File: src/rtl/uart_rx_pkg.sv
// Shared UART receiver definitions: FSM state encoding, oversampling default
// and the 8N1 frame constants used by the receiver and its synchroniser.
package uart_rx_pkg;

  // Oversampling rate shared with the baud tick generator.
  localparam int OVERSAMPLE_DEF = 16;

  // 8N1 frame: 8 data bits, no parity, one stop bit.
  localparam int   FRAME_DATA_BITS = 8;
  localparam logic LINE_IDLE       = 1'b1;
  localparam logic START_LEVEL     = 1'b0;
  localparam logic STOP_LEVEL      = 1'b1;

  typedef enum logic [2:0] {
    ST_IDLE       = 3'd0,
    ST_START      = 3'd1,
    ST_DATA       = 3'd2,
    ST_STOP       = 3'd3,
    ST_BREAK_WAIT = 3'd4
  } rx_state_e;

endpackage

File: src/rtl/uart_sync.sv
// Multi-flop synchroniser for the asynchronous serial line. The chain resets
// to the line idle level so a reset never fabricates a start edge.
module uart_sync #(
  parameter int   STAGES  = 2,
  parameter logic RST_VAL = 1'b1
) (
  input  logic clk,
  input  logic rst,
  input  logic d,
  output logic q
);

  logic [STAGES-1:0] sync_q;
  logic [STAGES-1:0] sync_d;

  // Shift the raw input one stage further down the chain each clock.
  always_comb begin
    sync_d = {sync_q[STAGES-2:0], d};
  end

  // Synchroniser flops, reset to the idle line level.
  always_ff @(posedge clk) begin
    if (rst) begin
      sync_q <= {STAGES{RST_VAL}};
    end else begin
      sync_q <= sync_d;
    end
  end

  assign q = sync_q[STAGES-1];

endmodule

File: src/rtl/uart_rx.sv
// 16x-oversampling UART receiver. Qualifies the start bit at its middle,
// samples data bits mid-bit LSB first, checks the stop bit and hands each
// byte to the host through a valid/ready holding register.
module uart_rx
  import uart_rx_pkg::*;
#(
  parameter int DATA_BITS   = FRAME_DATA_BITS,
  parameter int OVERSAMPLE  = OVERSAMPLE_DEF,
  parameter int SYNC_STAGES = 2
) (
  input  logic                 clk,
  input  logic                 rst,
  input  logic                 rx_baud_tick,
  input  logic                 rx_serial,
  output logic [DATA_BITS-1:0] rx_data,
  output logic                 rx_valid,
  input  logic                 rx_ready,
  output logic                 rx_busy,
  output logic                 framing_err,
  output logic                 overrun_err
);

  localparam int TICK_W = $clog2(OVERSAMPLE);
  localparam int BIT_W  = $clog2(DATA_BITS);

  // Start bit is re-checked half a bit in; after that counter clears, every
  // full wrap of the counter lands in the middle of the next bit.
  localparam logic [TICK_W-1:0] MID_START = TICK_W'(OVERSAMPLE / 2 - 1);
  localparam logic [TICK_W-1:0] LAST_TICK = TICK_W'(OVERSAMPLE - 1);
  localparam logic [BIT_W-1:0]  LAST_BIT  = BIT_W'(DATA_BITS - 1);

  logic rx_s;

  rx_state_e            state_q,       state_d;
  logic [TICK_W-1:0]    tick_cnt_q,    tick_cnt_d;
  logic [BIT_W-1:0]     bit_cnt_q,     bit_cnt_d;
  logic [DATA_BITS-1:0] shift_q,       shift_d;
  logic [DATA_BITS-1:0] rx_data_q,     rx_data_d;
  logic                 rx_valid_q,    rx_valid_d;
  logic                 rx_busy_q,     rx_busy_d;
  logic                 framing_err_q, framing_err_d;
  logic                 overrun_err_q, overrun_err_d;
  logic                 byte_done;

  uart_sync #(
    .STAGES  (SYNC_STAGES),
    .RST_VAL (LINE_IDLE)
  ) u_sync (
    .clk (clk),
    .rst (rst),
    .d   (rx_serial),
    .q   (rx_s)
  );

  // Next-state logic for the frame FSM, counters and host-side register.
  always_comb begin
    state_d       = state_q;
    tick_cnt_d    = tick_cnt_q;
    bit_cnt_d     = bit_cnt_q;
    shift_d       = shift_q;
    rx_data_d     = rx_data_q;
    rx_valid_d    = rx_valid_q;
    framing_err_d = 1'b0;
    overrun_err_d = 1'b0;
    byte_done     = 1'b0;

    // The counter only moves on tick clocks and wraps on its own.
    if (rx_baud_tick && (state_q != ST_IDLE)) begin
      tick_cnt_d = tick_cnt_q + 1'b1;
    end

    case (state_q)
      ST_IDLE: begin
        if (rx_s == START_LEVEL) begin
          state_d    = ST_START;
          tick_cnt_d = '0;
        end
      end
      ST_START: begin
        if (rx_baud_tick && (tick_cnt_q == MID_START)) begin
          tick_cnt_d = '0;
          if (rx_s == START_LEVEL) begin
            state_d   = ST_DATA;
            bit_cnt_d = '0;
          end else begin
            // Line went back high before mid-bit: treat as a glitch.
            state_d = ST_IDLE;
          end
        end
      end
      ST_DATA: begin
        if (rx_baud_tick && (tick_cnt_q == LAST_TICK)) begin
          shift_d = {rx_s, shift_q[DATA_BITS-1:1]};
          if (bit_cnt_q == LAST_BIT) begin
            state_d   = ST_STOP;
            bit_cnt_d = '0;
          end else begin
            bit_cnt_d = bit_cnt_q + 1'b1;
          end
        end
      end
      ST_STOP: begin
        if (rx_baud_tick && (tick_cnt_q == LAST_TICK)) begin
          if (rx_s == STOP_LEVEL) begin
            byte_done = 1'b1;
            state_d   = ST_IDLE;
          end else begin
            framing_err_d = 1'b1;
            state_d       = ST_BREAK_WAIT;
          end
        end
      end
      ST_BREAK_WAIT: begin
        // Hold off until the line returns high so a break is not re-read
        // as a stream of frames.
        if (rx_s == LINE_IDLE) begin
          state_d = ST_IDLE;
        end
      end
      default: begin
        state_d = ST_IDLE;
      end
    endcase

    // Host handshake: an accept clears valid unless a new byte lands in
    // the same clock; a landing byte with no accept flags an overrun.
    if (rx_valid_q && rx_ready) begin
      rx_valid_d = 1'b0;
    end
    if (byte_done) begin
      rx_data_d     = shift_q;
      rx_valid_d    = 1'b1;
      overrun_err_d = rx_valid_q && !rx_ready;
    end

    rx_busy_d = (state_d != ST_IDLE);
  end

  // Control and output registers; reset abandons any frame in flight.
  always_ff @(posedge clk) begin
    if (rst) begin
      state_q       <= ST_IDLE;
      tick_cnt_q    <= '0;
      bit_cnt_q     <= '0;
      rx_data_q     <= '0;
      rx_valid_q    <= 1'b0;
      rx_busy_q     <= 1'b0;
      framing_err_q <= 1'b0;
      overrun_err_q <= 1'b0;
    end else begin
      state_q       <= state_d;
      tick_cnt_q    <= tick_cnt_d;
      bit_cnt_q     <= bit_cnt_d;
      rx_data_q     <= rx_data_d;
      rx_valid_q    <= rx_valid_d;
      rx_busy_q     <= rx_busy_d;
      framing_err_q <= framing_err_d;
      overrun_err_q <= overrun_err_d;
    end
  end

  // Payload shift register; its contents only matter once a frame completes.
  always_ff @(posedge clk) begin
    shift_q <= shift_d;
  end

  assign rx_data     = rx_data_q;
  assign rx_valid    = rx_valid_q;
  assign rx_busy     = rx_busy_q;
  assign framing_err = framing_err_q;
  assign overrun_err = overrun_err_q;

endmodule

File: config.mk
export PLATFORM = asap7
export DESIGN_NAME = uart_rx
export DESIGN_NICKNAME = d
export VERILOG_FILES = /design/src/rtl/uart_rx_pkg.sv /design/src/rtl/uart_sync.sv /design/src/rtl/uart_rx.sv
export SDC_FILE = /design/constraint.sdc
export NUM_CORES = 1
export LEC_CHECK = 0
export BUFFER_PORTS_ARGS = -buffer_cell BUFx2_ASAP7_75t_R
export CORE_MARGIN = 1
export CORE_UTILIZATION = 45
export CORNER = BC
export DETAILED_ROUTE_END_ITERATION = 8
export GPL_TIMING_DRIVEN = 0
export HOLD_SLACK_MARGIN = 8.0
export MAX_ROUTING_LAYER = M5
export PLACE_DENSITY = 0.64
export SETUP_SLACK_MARGIN = 2.0
export SLEW_MARGIN = 20
export SYNTH_ARGS = -nofsm -noshare
export SYNTH_HDL_FRONTEND = slang
export SYNTH_SLANG_ARGS = --single-unit
File: constraint.sdc
# times in ps, capacitances in fF
create_clock -name clk -period 210 [get_ports clk]
set_input_delay 21 -clock clk [delete_from_list [all_inputs] [get_ports clk]]
set_output_delay 21 -clock clk [all_outputs]
set_load 2 [all_outputs]
==> results.sh <==
export IMPL_status="finished clean"
export IMPL_die_x_um=8.87
export IMPL_multi_input_area_um2=9.87
export IMPL_core_um2=45.9
export IMPL_synth_async_sr_flop_share_pct=0
export IMPL_cp_buffers_inverters=2
export IMPL_critPathMaxFanout=7
export IMPL_finalCriticalPeriod_ps=190
export IMPL_yosys_register_bits=32
export IMPL_nets=194
export IMPL_worstRegToRegCells=6
export IMPL_antenna_cells=0
export IMPL_dpl_hpwl_um=244
export IMPL_ios=17
export IMPL_clock_latency_ps=38
export IMPL_drive_gt1_share_pct=40.0
export IMPL_synth_ff_type="DFFHQNx1"
export IMPL_final_setup_tns_ps=0
export IMPL_p_total_w=0.000403
export IMPL_wl_m4_um=20
export IMPL_synth_area_um2=21.2
export IMPL_crit_family="flip-flops"
export IMPL_slowest_stage="DFFHQNx1"
export IMPL_worst_setup_path_end_kind="register"
export IMPL_dieArea_um2=78.6
export IMPL_crit_chain="INVx1 -> AND3x1 -> OA211x2 -> BUFx6f -> AND5x1 -> OA21x2"
export IMPL_drtIter0Drc=20
export IMPL_area_growth_pct=17.6
export IMPL_min_period_over_period_pct=90.6
export IMPL_grt_pass1_wl_um=572
export IMPL_hold_viol=0
export IMPL_holdCritPathClass="primary input to register"
export IMPL_gp_congestion=0.554
export IMPL_wl_m3_um=163
export IMPL_grt_pass1_vias=1344
export IMPL_regArea_um2=9.33
export IMPL_grt_use_total_pct=7.49
export IMPL_vdd_ir_drop_max_mv=3.04
export IMPL_cts_num_sinks=32
export IMPL_syn_avg_cell_area_um2=0.132
export IMPL_yosysSeqAreaShare_pct=44.0
export IMPL_grt_max_degree=11
export IMPL_wl_um=337
export IMPL_power_per_cell_area_nw_per_um2=16200
export IMPL_yosysWarnings=1
export IMPL_core_rowCount=25
export IMPL_die_h_um=8.87
export IMPL_hold_depth=4
export IMPL_clk_path_buf_depth=2
export IMPL_crit_type="register to register"
export IMPL_route_vias_total=1380
export IMPL_routedWlPerCell_um=1.40
export IMPL_max_cap_violations=0
export IMPL_clockRootBuffer="BUFx2"
export IMPL_drcViolationCount=0
export IMPL_fmax_ghz=5.26
export IMPL_worst_path_stages=6
export IMPL_worst_path_largest_cell_delay_ps=55
export IMPL_slew_headroom_pct=83.7
export IMPL_hold_ws_ps=10.8
export IMPL_rsz0062_at_grt="false"
export IMPL_required_ps=240
export IMPL_static_leakage_power_nw=16.1
export IMPL_start_kind="register"
export IMPL_cts_tree="built"
export IMPL_synth_cells=161
export IMPL_cts_buffers=5
export IMPL_synth_nets=166
export IMPL_first_pass_iters=2
export IMPL_fin_skew_ps=3.27
export IMPL_start_util_pct=46.2
export IMPL_crit_arrival_ps=220
export IMPL_h_tree_depth=2
export IMPL_fillerInstances=259
export IMPL_ant_nets=0
export IMPL_post_cts_setup_buffers=0
export IMPL_ys_types=25
export IMPL_maxSlewViolCount=0
export IMPL_clk_pin_slew_ps=24
export IMPL_grt_overflow_total=0
export IMPL_worst_pin_slew_ps=52.0
export IMPL_portBuffers=16
export IMPL_finalSetupViolCount=0
export IMPL_wl_m2_um=141
export IMPL_viasPerCell=5.75
report_power, final:
part / switching (W) / total (W) / internal [W] / leakage (nW)
clock: 0.0000805 / 0.000153 / 0.0000726 / 0.538
sequential: 0.00000291 / 0.000233 / 0.000230 / 4.91
combinational: 0.00000896 / 0.0000178 / 0.00000880 / 10.7
total: 0.0000923 / 0.000403 / 0.000311 / 16.1
cell type report:
type	instances	area share (%)
multi-input combinational	96	39.5
sequential	32	37.4
timing repair buffer	21	6.13
tap	50	5.84
inverter	24	4.32
buffer	9	3.80
clock buffer	7	2.69
clock inverter	1	0.292
repair_timing:
item | CTS | global route
endpoints found under the hold margin | 6 | 0
resized for setup | 0 | 0
hold buffers | 5 | 0
cell usage in the layout (no fill, tap or decap):
cell,netlist,routed
AND4x1,6,6
AND3x1,8,8
NAND2x1,15,15
BUFx6f,3,3
OR4x1,2,2
INVx1,23,23
OA21x2,6,6
OA31x2,1,1
NOR2x1,4,4
AND2x2,11,11
AND5x1,2,2
INVx3,1,2
BUFx2,3,30
OR3x1,8,8
BUFx4f,1,1
AOI21x1,12,12
AO211x2,1,1
OR2x2,1,1
BUFx3,2,2
AO21x1,2,2
DFFHQNx1,32,32
BUFx12,0,1
OA211x2,13,13
AND3x4,1,1
AND3x2,2,2
NOR2x2,1,1
layer usage:
layer | share of wire (%) | global-route usage (%)
M2 | 42 | 12.8
M3 | 48 | 10.8
M4 | 5.9 | 2.54
M5 | 3.3 | 1.99
M6 | 0 | -
M7 | 0 | -
registers in the layout (all words and copies together), names as in the netlist:
register and count:
state_q 3, overrun_err 1, rx_valid 1, bit_cnt_q 3, u_sync.sync_q 2, tick_cnt_q 4, rx_data 8, rx_busy 1
shift_q 8, framing_err 1
cells by family (layout without fill, tap and decap cells):
group / Yosys count / count (layout) / share of synthesized area (%)
AOI/OAI and AO/OA: 35 / 35 / 19.6
and+or+nand+nor: 61 / 61 / 26.9
buffers and inverters: 33 / 62 / 9.55
DFF: 32 / 32 / 44.0
worst min-delay path, delay by kind of cell:
family	cells	cell delay, ps
AND/OR/NAND/NOR	2	20
buffers and inverters	2	22
synthesized netlist by cell type, types with 3 or more instances:
cell | instances | area share (%)
OA21x2 | 6 | 2.9
BUFx2 | 3 | 1.0
INVx1 | 23 | 4.7
NOR2x1 | 4 | 1.6
AND2x2 | 11 | 4.5
AOI21x1 | 12 | 6.6
AND4x1 | 6 | 2.9
BUFx6f | 3 | 2.1
NAND2x1 | 15 | 6.2
OR3x1 | 8 | 3.3
OA211x2 | 13 | 7.1
DFFHQNx1 | 32 | 44
AND3x1 | 8 | 3.3
metrics by stage:
stage / instances / worst slack [ps] / utilization (%) / instance area, µm²
floorplan: 161 / 28.5 / - / 21.2
CTS: 240 / 21.1 / 54.3 / 25.0
finish: 240 / 19.7 / 54.3 / 25.0
detailed placement: 227 / 19.1 / 51.9 / 23.9
global route: 240 / 16.5 / 54.3 / 25.0
global placement: 227 / 20.3 / 51.9 / 23.9
worst paths after layout:
| kind | start | endpoint | slack [ps] |
|---|---|---|---|
| setup / recovery | tick_cnt_q[3]$_SDFF_PP0_ | bit_cnt_q[2]$_SDFFE_PP0P_ | 20 |
| hold / removal | rx_ready | overrun_err$_SDFF_PP0_ | 11 |
| setup reg to reg | tick_cnt_q[3]$_SDFF_PP0_ | bit_cnt_q[2]$_SDFFE_PP0P_ | 20 |
| hold reg to reg | u_sync.sync_q[0]$_SDFF_PP1_ | u_sync.sync_q[1]$_SDFF_PP1_ | 31 |
(Power assumes the default switching activity.)
